`src/rtl/dm_store_buffer.sv`:
```
// dm_store_buffer: word-store buffer between the MEM stage and the data memory.
// It accepts stores into a circular queue and drains them one per cycle in
// program order. Loads are forwarded from the youngest matching entry, and they
// take priority over drains on the shared memory address port.
// Optional macro STBUF_TRACE_EN prints drain commits and dropped stores.
module dm_store_buffer #(
    parameter int unsigned DEPTH = 4,
    parameter int unsigned PTR_W = $clog2(DEPTH)
) (
    input  logic             clk,
    input  logic             reset,
    input  logic             st_valid,
    input  logic [31:0]      st_addr,
    input  logic [31:0]      st_data,
    input  logic [31:0]      st_pc,
    output logic             st_ready,
    input  logic             ld_valid,
    input  logic [31:0]      ld_addr,
    output logic [31:0]      ld_data,
    output logic             ld_hit,
    output logic             dm_MemWrite,
    output logic [31:0]      dm_addr,
    output logic [31:0]      dm_writeData,
    output logic [31:0]      dm_PC,
    input  logic [31:0]      dm_readData,
    output logic [PTR_W:0]   count,
    output logic             empty
);

    localparam int unsigned CNT_W  = PTR_W + 1;
    localparam int unsigned WADR_W = 30;

    // Entry storage; contents are qualified by valid_q, so no reset is needed
    logic [WADR_W-1:0] addr_q [DEPTH];
    logic [31:0]       data_q [DEPTH];
    logic [31:0]       pc_q   [DEPTH];

    logic [DEPTH-1:0]  valid_q, valid_d;
    logic [PTR_W-1:0]  wr_ptr_q, wr_ptr_d;
    logic [PTR_W-1:0]  rd_ptr_q, rd_ptr_d;
    logic [CNT_W-1:0]  count_q, count_d;

    logic              push;
    logic              drain;
    logic              ld_mem;
    logic              fwd_hit;
    logic [31:0]       fwd_data;

    // Store byte-offset bits never reach the buffer
    logic              unused_st_lsb;
    assign unused_st_lsb = ^st_addr[1:0];

    assign st_ready = (count_q < CNT_W'(DEPTH));
    assign empty    = (count_q == '0);
    assign count    = count_q;
    assign push     = st_valid & st_ready;

    // Youngest-match search: walk oldest to youngest so the last match wins
    always_comb begin
        logic [PTR_W-1:0] idx;
        fwd_hit  = 1'b0;
        fwd_data = '0;
        idx      = '0;
        for (int k = 0; k < DEPTH; k++) begin
            idx = rd_ptr_q + PTR_W'(k);
            if ((CNT_W'(k) < count_q) && valid_q[idx] &&
                (addr_q[idx] == ld_addr[31:2])) begin
                fwd_hit  = 1'b1;
                fwd_data = data_q[idx];
            end
        end
    end

    // Load result and memory-port arbitration; a missing load owns the port
    always_comb begin
        ld_hit       = 1'b0;
        ld_data      = '0;
        dm_MemWrite  = 1'b0;
        dm_addr      = '0;
        dm_writeData = '0;
        dm_PC        = '0;
        ld_mem       = ld_valid & ~fwd_hit;
        drain        = (count_q != '0) & ~ld_mem;
        if (ld_valid) begin
            ld_hit  = fwd_hit;
            ld_data = fwd_hit ? fwd_data : dm_readData;
        end
        if (drain) begin
            dm_MemWrite  = 1'b1;
            dm_addr      = {addr_q[rd_ptr_q], 2'b00};
            dm_writeData = data_q[rd_ptr_q];
            dm_PC        = pc_q[rd_ptr_q];
        end else if (ld_mem) begin
            dm_addr      = ld_addr;
        end
    end

    // Next-state for pointers, occupancy and valid bits
    always_comb begin
        wr_ptr_d = wr_ptr_q;
        rd_ptr_d = rd_ptr_q;
        count_d  = count_q;
        valid_d  = valid_q;
        if (drain) begin
            rd_ptr_d          = rd_ptr_q + PTR_W'(1);
            valid_d[rd_ptr_q] = 1'b0;
        end
        if (push) begin
            wr_ptr_d          = wr_ptr_q + PTR_W'(1);
            valid_d[wr_ptr_q] = 1'b1;
        end
        case ({push, drain})
            2'b10:   count_d = count_q + CNT_W'(1);
            2'b01:   count_d = count_q - CNT_W'(1);
            default: count_d = count_q;
        endcase
    end

    // Control state registers, cleared asynchronously
    always_ff @(posedge clk or negedge reset) begin
        if (!reset) begin
            wr_ptr_q <= '0;
            rd_ptr_q <= '0;
            count_q  <= '0;
            valid_q  <= '0;
        end else begin
            wr_ptr_q <= wr_ptr_d;
            rd_ptr_q <= rd_ptr_d;
            count_q  <= count_d;
            valid_q  <= valid_d;
        end
    end

    // Entry payload capture on an accepted store
    always_ff @(posedge clk) begin
        if (push) begin
            addr_q[wr_ptr_q] <= st_addr[31:2];
            data_q[wr_ptr_q] <= st_data;
            pc_q[wr_ptr_q]   <= st_pc;
        end
    end

`ifdef STBUF_TRACE_EN
    // Commit and drop trace at the clock edge
    always @(posedge clk) begin
        if (reset) begin
            if (drain)
                $display("@%h: *%h <= %h", dm_PC, dm_addr, dm_writeData);
            if (st_valid && !st_ready)
                $display("STBUF: drop @%h", st_pc);
        end
    end
`else
    // Trace disabled: no simulation output
`endif

endmodule

```
`config.mk`:
```
export PLATFORM = ihp-sg13g2
export DESIGN_NAME = dm_store_buffer
export DESIGN_NICKNAME = d
export VERILOG_FILES = /design/src/rtl/dm_store_buffer.sv
export SDC_FILE = /design/constraint.sdc
export NUM_CORES = 1
export LEC_CHECK = 0
export ABC_CLOCK_PERIOD_IN_PS = 1900
export BUFFER_PORTS_ARGS = -buffer_cell sg13g2_buf_2
export CAP_MARGIN = 20
export CORE_ASPECT_RATIO = 1.75
export CORE_UTILIZATION = 50
export CTS_CLUSTER_DIAMETER = 100
export DETAILED_ROUTE_END_ITERATION = 8
export PLACE_DENSITY = 0.77
export SLEW_MARGIN = 20
export SYNTH_ARGS = -nofsm -noshare
export SYNTH_HDL_FRONTEND = slang
export SYNTH_SLANG_ARGS = --single-unit
```
`constraint.sdc`:
```
create_clock -name clk -period 1.9 [get_ports clk]
set_input_delay 0.095 -clock clk [delete_from_list [all_inputs] [get_ports clk]]
set_output_delay 0.095 -clock clk [all_outputs]
set_load 0.1 [all_outputs]
```
== Word-level counts from Yosys, hierarchy flattened ==
Memories as Yosys holds them, arrays and structs flattened.
Index checks and enable logic that the tools add are counted.

* Mux-type cells: 33
* Add/sub/neg operators: 6
* Reductions and logical operators: 13
* Bitwise gates (word level): 8
* Eq/ne operators: 6
* $lt $le $gt $ge: 12

{| class="wikitable"
|+ Operator list
! kind !! number
|-
| 32-bit 2-to-1 mux || 10
|-
| 30-bit == test || 4
|-
| 2-bit by 3-bit < comparator with 1-bit output, second input constant || 5
|-
| 1-bit 2-to-1 mux || 14
|-
| 1-bit logical AND || 10
|-
| 1-bit binary-select mux with 2-bit select || 4
|-
| 4-bit 2-to-1 mux || 2
|-
| 1-bit by 3-bit < comparator with 1-bit output, first input constant || 2
|-
| 2-bit by 3-bit < comparator with 1-bit output, first input constant || 2
|-
| 3-bit case mux with 2 select lines || 1
|-
| 2-bit by 1-bit adder with 2-bit output, second input constant || 2
|-
| 2-bit adder, second input constant || 2
|-
| 4-bit AND || 1
|-
| 1-bit demux with 2-bit select || 2
|-
| 2-bit by 1-bit >= comparator with 1-bit output, second input constant || 2
|-
| 4-bit NOT || 1
|-
| 4-bit bitwise OR || 1
|-
| 3-bit by 1-bit adder with 3-bit output, second input constant || 1
|-
| 1-bit AND || 3
|-
| 3-bit zero test || 1
|-
| 3-bit < comparator, second input constant || 1
|-
| 3-bit nonzero test || 1
|-
| 3-bit by 1-bit subtractor with 3-bit output, second input constant || 1
|-
| 2-bit by 1-bit == test with 1-bit output, second input constant || 1
|-
| 3 further kinds || 4
|}

* Logic and storage cells: 85
* Bits in registers: 11
* Memories kept: 3
* Memory bits (writable): 376
* Output and inout bits: 135
* Input bits: 164

{| class="wikitable"
|+ Memories
! memory !! words !! width !! rd ports !! clocked after memory_dff !! write ports !! line !! source
|-
| data_q || 4 || 32 || 4 || 0 || 1 || 35 || <nowiki>logic [31:0] data_q [DEPTH];</nowiki>
|-
| pc_q || 4 || 32 || 1 || 0 || 1 || 36 || <nowiki>logic [31:0] pc_q [DEPTH];</nowiki>
|-
| addr_q || 4 || 30 || 4 || 0 || 1 || 34 || <nowiki>logic [WADR_W-1:0] addr_q [DEPTH];</nowiki>
|}

== Longest topological paths before layout ==
Gate-level depths: netlist (run 1).

* Depth in word-level cells: 15
* Depth in mapped cells: 17
* Mapped depth without buffers: 11

== Worst setup path after synthesis (run 1) ==
Ideal clock, no wire load.

* Path kind: reg-to-output
* Start: register count_q[2] (netlist: count[2])
* End: output port ld_data[4]
* Arrival: 2.879 ns
* Stages on the path, launching flop included: 16
* Required time: 1.805 ns
* Path buffers: 4
* Setup slack: -1.074 ns
* Cells stage by stage: dfrbpq_1 buf_2 nor2_1 nand2_1 buf_8 inv_1 a221oi_1 nand4_1 nor4_2 nand4_1 buf_4 buf_8 nor2_1 mux2_1 nor4_2 o21ai_1

* Cells in the longest elaborated chain, start to end: 9
* Elaborated cells on any way between the ends: 22
* Classes of those cells: 4 x order compare; 10 x mux; 8 x reduce/logical

{| class="wikitable"
|+ Ends and longest elaborated chain
! what !! line !! source
|-
| from (decl) || 41 || <nowiki>logic [CNT_W-1:0] count_q, count_d;</nowiki>
|-
| from (signal assigned) || 129 || <nowiki>count_q <= count_d;</nowiki>
|-
| 1-bit by 3-bit < comparator with 1-bit output || 66 || <nowiki>if ((CNT_W'(k) < count_q) && valid_q[idx] &&</nowiki>
|-
| 1-bit logical AND (2 in a row) || 66 ||
|-
| 32-bit 2-to-1 mux / 1-bit 2-to-1 mux (equally long branches) (4 in a row) || 66 ||
|-
| 32-bit 2-to-1 mux * || 86 || <nowiki>ld_data = fwd_hit ? fwd_data : dm_readData;</nowiki>
|-
| 32-bit 2-to-1 mux * || 84 || <nowiki>if (ld_valid) begin</nowiki>
|-
| to (decl) || 19 || <nowiki>output logic [31:0] ld_data,</nowiki>
|}

Every way passes the cells marked *; elsewhere a longest branch is shown, timed or not.

== Final worst setup path (run 1) ==
* Start: register rd_ptr_q[1]
* End: output port dm_addr[3]

* Cells in the longest elaborated chain, start to end: 13
* Elaborated cells on any way between the ends: 34
* Classes of those cells: 3 x add/sub; 4 x eq/ne; 14 x mux; 4 x bitwise; 8 x reduce/logical; 1 x memory

{| class="wikitable"
|+ Ends and longest elaborated chain
! what !! line !! source
|-
| from (decl) || 40 || <nowiki>logic [PTR_W-1:0] rd_ptr_q, rd_ptr_d;</nowiki>
|-
| from (signal assigned) || 128 || <nowiki>rd_ptr_q <= rd_ptr_d;</nowiki>
|-
| branches (longest 12 deep; another with memory read 4 x 30 bit) || - ||
|-
| 32-bit 2-to-1 mux * || 88 || <nowiki>if (drain) begin</nowiki>
|-
| to (decl) || 22 || <nowiki>output logic [31:0] dm_addr,</nowiki>
|}

Mark *: on every way between the ends. The select of a mux whose other input is x is not followed.

==> qor.txt, run 1 <==
status = finished, violations left
violated checks = setup timing
Syn Area/Cell = 20.0 µm²
critical path required time = 1800 ps
Final period util = 157%
fin nets = 3975
area leader, netlist = dfrbpq_1
num rows = 109
vias = 24100
max-fanout violation count = 0
wire length per cell = 32.8 µm
Highest Clock Rate = 0.334 GHz
CTS clk-pin slew, worst paths = 30 ps
top-area cell type share of the netlist area = 38.6%
critical path, cell by cell = buf_8 -> buf_16 -> buf_8 -> mux4_1 -> xnor2_1 -> nand2_1 -> nor4_1 -> and4_1 -> nand3_1 -> nand3_1 -> buf_2 -> buf_8 -> buf_1 -> nand3_1 -> o21ai_1 -> buf_2 -> buf_16
n_diodes = 0
worst hold slack = 135 ps
Gate Count Post-Synth = 2457
worst hold path class = input pin to flip-flop
Final WS setup = -1090 ps
Critical Path AT = 2900 ps
WS Path Type = flip-flop to output port
port bufs = 296
CTS tree = done
maxcap violations = 0
Tap Cells = 0
unrepaired setup endpoints after global routing = yes
Most used DFF post-synth = dfrbpq_1
GRT overflow = 0
post-route cell area = 70100 µm²
Clock Latency Late Sink = 300 ps
DRT Pass-1 Iters = 5
clk_skew = 16.7 ps
Post-Route WL = 125 mm
vias in the first global route = 24100
Core ar. = 97500 µm²
post-detail-place hpwl = 97.3 mm
Largest stage delay, worst path = 240 ps
die width = 272 µm
share of layout cells above drive strength 1 = 22.0%
Register-to-Register Path Depth = 15
FF-to-FF End = count[1]
worst hold start = st_valid
CP Launch Type = flip-flop
die area = 122000 µm²
LEAKAGE = 2510 nW
top post-synthesis cells by area = dfrbpq_1 (39%), mux2_1 (25%), mux4_1 (8.4%), xnor2_1 (3.8%), buf_1 (2.8%)
Placed Cells = 3602
H-tree depth = 3
CTS Buf Count = 58
Post-DP Area = 63400 µm²
crit-path max FO = 8
maximum VDD drop = 14900 µV
crit path time final = 2990 ps
Synth Cell Area = 49200 µm²
final cell count without fillers = 3817
largest net degree at the start of global routing = 9
worst hold stages = 3
worst reg2reg startpoint = rd_ptr_q[1]
most frequent cells in the layout = mux2_1 (682), buf_1 (537), dfrbpq_1 (382)
Final Setup Violations = 139
R2R Setup Slk = -670 ps
# fillers = 3738
register bit total from synthesis = 387
Slew Limit Fails = 0
antenna violations before repair = 0
RD Place Congestion = 0.584
Initial Util = 50.4%
Starting DRT DRC Count = 1884
Final ANT Viol Nets = 0
I/O Pins = 299
register area share after synthesis = 38.6%
drt drc = 0
synth warn = 1
Critical Path Sink Type = output port
dpl ws = -934 ps
first-pass GRT wire length = 182 mm
Syn-to-layout area delta = 42.6%
commonest non-fill, non-tap cell in the layout = mux2_1
CP max stage cell = mux4_1
Least-Margin Pin Slew = 401 ps
Clock Tree Buf Depth = 3
Hold EP = wr_ptr_q[0]
slew margin rel. = 84.0%
All-Layer GR Usage = 12.7%
post-DR vias/cell = 6.31
Die H = 450 µm
Cell Pwr Density = 792 nW/µm²
Root Driver = buf_16
Fin. Hold Viols = 0
Sink Count = 387
synth unique cells = 36
## flip-flops by register name, indices dropped and copies added, names as in the netlist
register  cells
data_q      128
pc_q        128
wr_ptr_q      2
rd_ptr_q      2
addr_q      120
valid_q       4
count         3
## synthesized netlist by cell type, types with 11 or more instances
cell type and count:
xnor2_1 127, nand2_1 89, nor2_1 96, nor4_1 43, nor4_2 34, and2_1 79, mux4_1 109, o21ai_1 103
nand2b_1 40, nor3_1 13, and4_1 11, or2_1 42, buf_2 30, dfrbpq_1 387, nand3_1 78, buf_4 18
mux2_1 689, buf_16 17, nor2b_2 29, buf_8 45, nor2b_1 12, a21oi_1 40, nand4_1 29, inv_1 72
buf_1 188
## cell families (layout without fill, tap and decap cells)
logic type | Yosys count | in the layout | synth area share [%]
AOI/OAI and AO/OA | 163 | 163 | 3.17
xor gates and xnor gates | 130 | 130 | 3.84
buffers and inverters | 370 | 1355 | 8.39
DFF | 387 | 387 | 38.6
muxes | 798 | 798 | 33.9
other | 1 | 376 | 0.0148
and+or+nand+nor | 608 | 608 | 12.1
## worst max-delay path, delay by kind of cell (launching register included)
family          cells  cell delay [ps]
xor+xnor            1              220
simple gates        6              970
buf+inv             8              840
compound gates      1               90
mux                 1              240
flops               1              230
## area by class of cell
cell class                      count  area [µm²]  area share [%]
Clock buffer                       66        2990            4.27
Tie cell                          376        2730            3.89
Multi-Input combinational cell   1699       26600            37.9
Inverter                           72         423           0.603
Sequential cell                   387       19000            27.1
Timing Repair Buffer             1217       18400            26.2
## per-stage QoR
step | util [%] | power (W) | TNS, ps
6_report | 71.9 | 0.0556 | -137090
5_1_grt | 71.9 | 0.0576 | -162490
4_1_cts | 70.5 | 0.0547 | -129190
3_5_place_dp | 65.0 | 0.0464 | -104560
3_3_place_gp | 65.0 | 0.0454 | -80340
2_1_floorplan | - | 0.0365 | -40690
## routing by layer
metal / global-route usage (%) / wire (µm) / part of all wire, %
Metal2: 33.4 / 65600 / 52
Metal3: 16.6 / 45600 / 37
Metal4: 2.73 / 13700 / 11
Metal5: 0 / 93 / 0.074
## worst max-delay path by stage
| stage | from | endpoint | slack, ps | cells after the start |
|---|---|---|---|---|
| 4_1_cts | rd_ptr_q[1] | ld_data[24] | -1070 | 18 |
| 3_5_place_dp | rd_ptr_q[0] | ld_data[24] | -930 | 18 |
| 3_3_place_gp | rd_ptr_q[1] | ld_data[24] | -760 | 17 |
| 5_1_grt | rd_ptr_q[1] | ld_data[1] | -1270 | 18 |
| 6_report | rd_ptr_q[1] | dm_addr[3] | -1090 | 17 |
| 2_1_floorplan | rd_ptr_q[1] | ld_data[13] | -560 | 14 |
## power by group
| group | total (W) | switching (W) | internal (W) |
|---|---|---|---|
| Combinational | 0.0297 | 0.0136 | 0.0161 |
| Sequential | 0.0183 | 0.00200 | 0.0163 |
| Clock | 0.00757 | 0.00252 | 0.00504 |
## timing repair
action	4_1_cts	5_1_grt
pin swaps	70	95
resized for setup	91	121
hold buffers	94	1
hold endpoints to repair	355	4
setup buffers	21	39
setup endpoints to repair	139	140
No activity file was read; power rests on OpenSTA's default activity.
==> run 2, diff against run 1 <==
--- a/config.mk
+++ b/config.mk
@@ -12,7 +12,7 @@
 export CORE_UTILIZATION = 50
 export CTS_CLUSTER_DIAMETER = 100
 export DETAILED_ROUTE_END_ITERATION = 8
-export PLACE_DENSITY = 0.77
+export PLACE_DENSITY = 0.73
 export SLEW_MARGIN = 20
 export SYNTH_ARGS = -nofsm -noshare
 export SYNTH_HDL_FRONTEND = slang
==> qor.txt, run 2 (synthesized netlist as in run 1, its figures left out) <==
status = finished, violations left
violated checks = setup timing
Die H = 450 µm
die area = 122000 µm²
Sequential Power Share = 32.4%
antenna violations before repair = 0
Post-DP Area = 63400 µm²
Core ar. = 97500 µm²
CTS tree = done
CP Launch Type = flip-flop
n_diodes = 0
maxcap violations = 0
commonest non-fill, non-tap cell in the layout = mux2_1
final core occ = 73.3%
num rows = 109
slew margin rel. = 82.1%
drt drc = 0
post-DR vias/cell = 6.39
Clock Latency Late Sink = 300 ps
CTS Buf Count = 58
critical path buffer and inverter count = 11
DRT Pass-1 Iters = 5
unrepaired setup endpoints after global routing = yes
Least-Margin Pin Slew = 448 ps
Clock Tree Buf Depth = 3
most frequent cells in the layout = mux2_1 (686), buf_1 (549), dfrbpq_1 (382)
I/O Pins = 299
Cell Pwr Density = 792 nW/µm²
switch share = 33.0%
P_sw = 0.0187 W
Post-Route WL = 132 mm
Final WS setup = -1070 ps
Regs by FF count = data_q x128, pc_q x128, addr_q x120
crit-path max FO = 8
share of layout cells above drive strength 1 = 22.8%
Final period util = 156%
delay-heaviest family, CP = buffers and inverters
critical path required time = 1800 ps
CTS clk-pin slew, worst paths = 30 ps
Sink Count = 387
port bufs = 296
die width = 272 µm
All-Layer GR Usage = 13.3%
crit path time final = 2970 ps
Root Driver = buf_16
wire length per cell = 34.0 µm
worst hold path class = input pin to flip-flop
Final ANT Viol Nets = 0
Critical Path Sink Type = output port
Slew Limit Fails = 0
vias = 24700
Fin. Hold Viols = 0
GRT overflow = 0
Tap Cells = 0
Initial Util = 50.4%
critical path, cell by cell = buf_8 -> buf_8 -> mux4_1 -> xnor2_1 -> buf_1 -> buf_1 -> buf_1 -> buf_1 -> and2_1 -> nand4_1 -> buf_1 -> or2_1 -> nand3_1 -> buf_8 -> buf_16 -> buf_16 -> nand3_1 -> o21ai_1 -> buf_16
first-pass GRT wire length = 189 mm
fin nets = 4028
CP max stage cell = dfrbpq_2
Critical Path AT = 2880 ps
H-tree depth = 3
Syn-to-layout area delta = 45.4%
Worst path most repeated cell = buf_1
Starting DRT DRC Count = 1797
vias in the first global route = 24600
WS Path Type = flip-flop to output port
Final Setup Violations = 139
Pint = 0.0379 W
post-route cell area = 71500 µm²
largest net degree at the start of global routing = 9
Highest Clock Rate = 0.337 GHz
LEAKAGE = 2450 nW
clk_skew = 18.0 ps
maximum VDD drop = 13000 µV
Largest stage delay, worst path = 260 ps
post-detail-place hpwl = 97.6 mm
Clock Power Share = 13.5%
Comb pwr share = 54.2%
RD Place Congestion = 0.592
max-fanout violation count = 0
## run 2: changes by cell type in the layout (fill, tap and decap cells not counted), sizes merged
cell	previous run	this run
buf	1188	1241
## run 2: through the flow
| stage | setup TNS [ps] | cells | total power [W] | setup slack, ps | hold WS (ps) |
|---|---|---|---|---|---|
| global route | -159290 | 3870 | 0.0586 | -1250 | 46.3 |
| finish | -132810 | 3870 | 0.0566 | -1070 | 85.3 |
| global placement | -85640 | 3597 | 0.0455 | -779 | 287 |
| CTS | -136740 | 3856 | 0.0550 | -1070 | 0.118 |
| floorplan | -40690 | 2832 | 0.0365 | -561 | 192 |
| detailed placement | -128900 | 3603 | 0.0464 | -1210 | 297 |
## run 2: layer usage
metal	global-route usage (%)	vias up	wire, µm
Metal3	17.7	1402	48500
Metal1	-	11600	-
Metal5	0	-	151
Metal4	2.48	34	14200
Metal2	34.8	11700	68700
## run 2: what timing repair did
| action | in CTS | in global routing |
|---|---|---|
| endpoints found under the hold margin | 356 | 9 |
| pin swaps | 80 | 149 |
| endpoints found under the setup margin | 139 | 147 |
| gates resized for setup | 153 | 155 |
| hold buffers | 93 | 2 |
| setup buffers | 113 | 54 |
## run 2: path summary, 6_finish.rpt
path	start	to	slack [ps]	cells past startpoint
worst max-delay path	rd_ptr_q[1]	dm_addr[21]	-1070	19
worst min-delay path	st_valid	wr_ptr_q[0]	90	3
worst max register to register	rd_ptr_q[1]	rd_ptr_q[0]	-660	20
worst min register to register	wr_ptr_q[0]	wr_ptr_q[0]	310	1
max in group asynchronous	reset	wr_ptr_q[0]	1190	3
min in group asynchronous	reset	valid_q[0]	420	2
## run 2: final cells by class
cell class,instances,area [µm²]
flip-flops and latches,387,19000
clock buffers,66,2990
tie cells,376,2730
multi-input cells,1699,26600
repair buffers,1270,19700
inverters,72,425
fillers,3707,26000
## run 2: tightest hold or removal path, delay by kind of cell
family / cells / cell delay, ps
and+or+nand+nor: 1 / 100
buffers and inverters: 1 / 70
xor gates and xnor gates: 1 / 70
## run 2: power groups by stage
| stage | logic (W) | clock network [W] | registers (W) |
|---|---|---|---|
| floorplan | 0.0192 | 0 | 0.0173 |
| global placement | 0.0275 | 0 | 0.0180 |
| detailed placement | 0.0281 | 0 | 0.0183 |
| CTS | 0.0292 | 0.00763 | 0.0182 |
| global route | 0.0320 | 0.00792 | 0.0186 |
| finish | 0.0307 | 0.00761 | 0.0183 |
==> run 3, diff against run 2 <==
--- a/config.mk
+++ b/config.mk
@@ -10,6 +10,7 @@
 export CAP_MARGIN = 20
 export CORE_ASPECT_RATIO = 1.75
 export CORE_UTILIZATION = 50
+export CTS_BUF_LIST = sg13g2_buf_8
 export CTS_CLUSTER_DIAMETER = 100
 export DETAILED_ROUTE_END_ITERATION = 8
 export PLACE_DENSITY = 0.73
==> qor.txt, run 3 (synthesized netlist as in run 1, its figures left out) <==
Slew Limit Fails = 0
LEAKAGE = 2500 nW
Syn-to-layout area delta = 41.8%
post-DR vias/cell = 6.29
H-tree depth = 3
CP Launch Type = flip-flop
port bufs = 296
# fillers = 3889
Final Setup Violations = 139
dpl ws = -1210 ps
RD Place Congestion = 0.592
Final WS setup = -1210 ps
Root Driver = buf_8
Multi-input gate area = 26600 µm²
first-pass GRT wire length = 187 mm
Clock Latency Late Sink = 340 ps
I/O Pins = 299
vias = 24400
vias in the first global route = 24400
post-route cell area = 69700 µm²
Final ANT Viol Nets = 0
maximum VDD drop = 13400 µV
Least-Margin Pin Slew = 430 ps
FF/Latch Area = 19000 µm²
fin nets = 4029
violated checks = setup timing
worst hold stages = 3
Initial Util = 50.4%
Register-to-Register Path Depth = 25
die area = 122000 µm²
Highest Clock Rate = 0.322 GHz
WS Path Type = flip-flop to flip-flop
crit-path max FO = 7
Cell Pwr Density = 762 nW/µm²
Fin. Hold Viols = 0
GRT overflow = 0
commonest non-fill, non-tap cell in the layout = mux2_1
status = finished, violations left
unrepaired setup endpoints after global routing = yes
Core ar. = 97500 µm²
CTS tree = done
largest net degree at the start of global routing = 9
die width = 272 µm
num rows = 109
antenna violations before repair = 1
Worst setup startpoint = rd_ptr_q[1]
CTS clk-pin slew, worst paths = 40 ps
Sink Count = 387
Post-DP Area = 63400 µm²
FF-to-FF End = count[1]
clk_skew = 27.6 ps
max-fanout violation count = 0
post-detail-place hpwl = 97.6 mm
Critical Path Sink Type = flip-flop
drt drc = 0
crit path time final = 3110 ps
share of layout cells above drive strength 1 = 22.4%
Critical Path AT = 3310 ps
CTS Buf Count = 58
All-Layer GR Usage = 13.2%
DRT Pass-1 Iters = 7
most frequent cells in the layout = mux2_1 (685), buf_1 (563), dfrbpq_1 (382)
maxcap violations = 0
R2R Setup Slk = -1210 ps
worst reg2reg startpoint = rd_ptr_q[1]
wire length per cell = 33.1 µm
n_diodes = 0
Post-Route WL = 128 mm
Tap Cells = 0
Die H = 450 µm
Regs by FF count = data_q x128, pc_q x128, addr_q x120
critical path required time = 2110 ps
worst hold start = st_valid
Clock Tree Buf Depth = 3
Starting DRT DRC Count = 1851
Final period util = 163%
worst hold path class = input pin to flip-flop
slew margin rel. = 82.8%
Hold EP = wr_ptr_q[0]
-- run 3: critical path, stage by stage (launching register included) --
cell and delay (ps):
dfrbpq_2 260, buf_8 120, buf_16 80, buf_16 70
buf_1 90, mux2_1 190, buf_1 80, mux2_1 120
xnor2_1 90, nand3_1 180, nor4_2 220, a221oi_1 170
buf_1 110, buf_1 80, buf_1 90, buf_1 80
buf_1 80, buf_1 80, buf_1 70, buf_1 80
buf_1 80, buf_1 70, buf_1 70, and4_1 110
and3_1 100, or4_1 210
-- run 3: metal layers --
metal	share of wire [%]	wire length, µm	global-route usage (%)	vias to the layer above
Metal4	9.9	12700	2.47	55
Metal5	0.14	185	0	-
Metal3	37	47900	17.7	1301
Metal2	53	67200	34.2	11400
Metal1	-	-	-	11600
-- run 3: final cells by class --
type,instances,area share (%)
multi-input combinational,1699,38.2
sequential,387,27.2
timing repair buffer,1271,27.8
clock inverter,1,0.0156
inverter,72,0.607
clock buffer,65,2.20
tie,376,3.92
-- run 3: what timing repair did --
item,CTS,global route
resized for setup,185,88
setup buffers,109,34
pin swaps,120,113
hold buffers,95,0
setup endpoints to repair,139,147
hold endpoints to repair,381,0
-- run 3: worst max path at each step --
stage / end / slack, ps / depth (start not counted)
final: count[1] / -1210 / 25
after global routing: ld_data[11] / -1340 / 17
after CTS: ld_data[23] / -1090 / 16
after detailed placement: ld_data[29] / -1210 / 19
after global placement: ld_data[23] / -780 / 16
after floorplan: ld_data[13] / -560 / 14
-- run 3: power breakdown --
| part | switching, W | total [W] | internal (W) |
|---|---|---|---|
| sequential | 0.00201 | 0.0183 | 0.0162 |
| clock | 0.00213 | 0.00465 | 0.00252 |
| combinational | 0.0138 | 0.0302 | 0.0164 |
-- run 3: per-stage QoR --
stage                     util, %  power [W]  setup TNS (ps)  hold WS (ps)  cells
after floorplan                 -     0.0365          -40690           192   2832
after global placement       64.9     0.0455          -85640           287   3597
after detailed placement     65.0     0.0464         -128900           297   3603
after CTS                    70.8     0.0521         -142070          3.80   3858
after global routing         71.5     0.0551         -169250          11.0   3871
final                        71.5     0.0531         -141890          44.0   3871
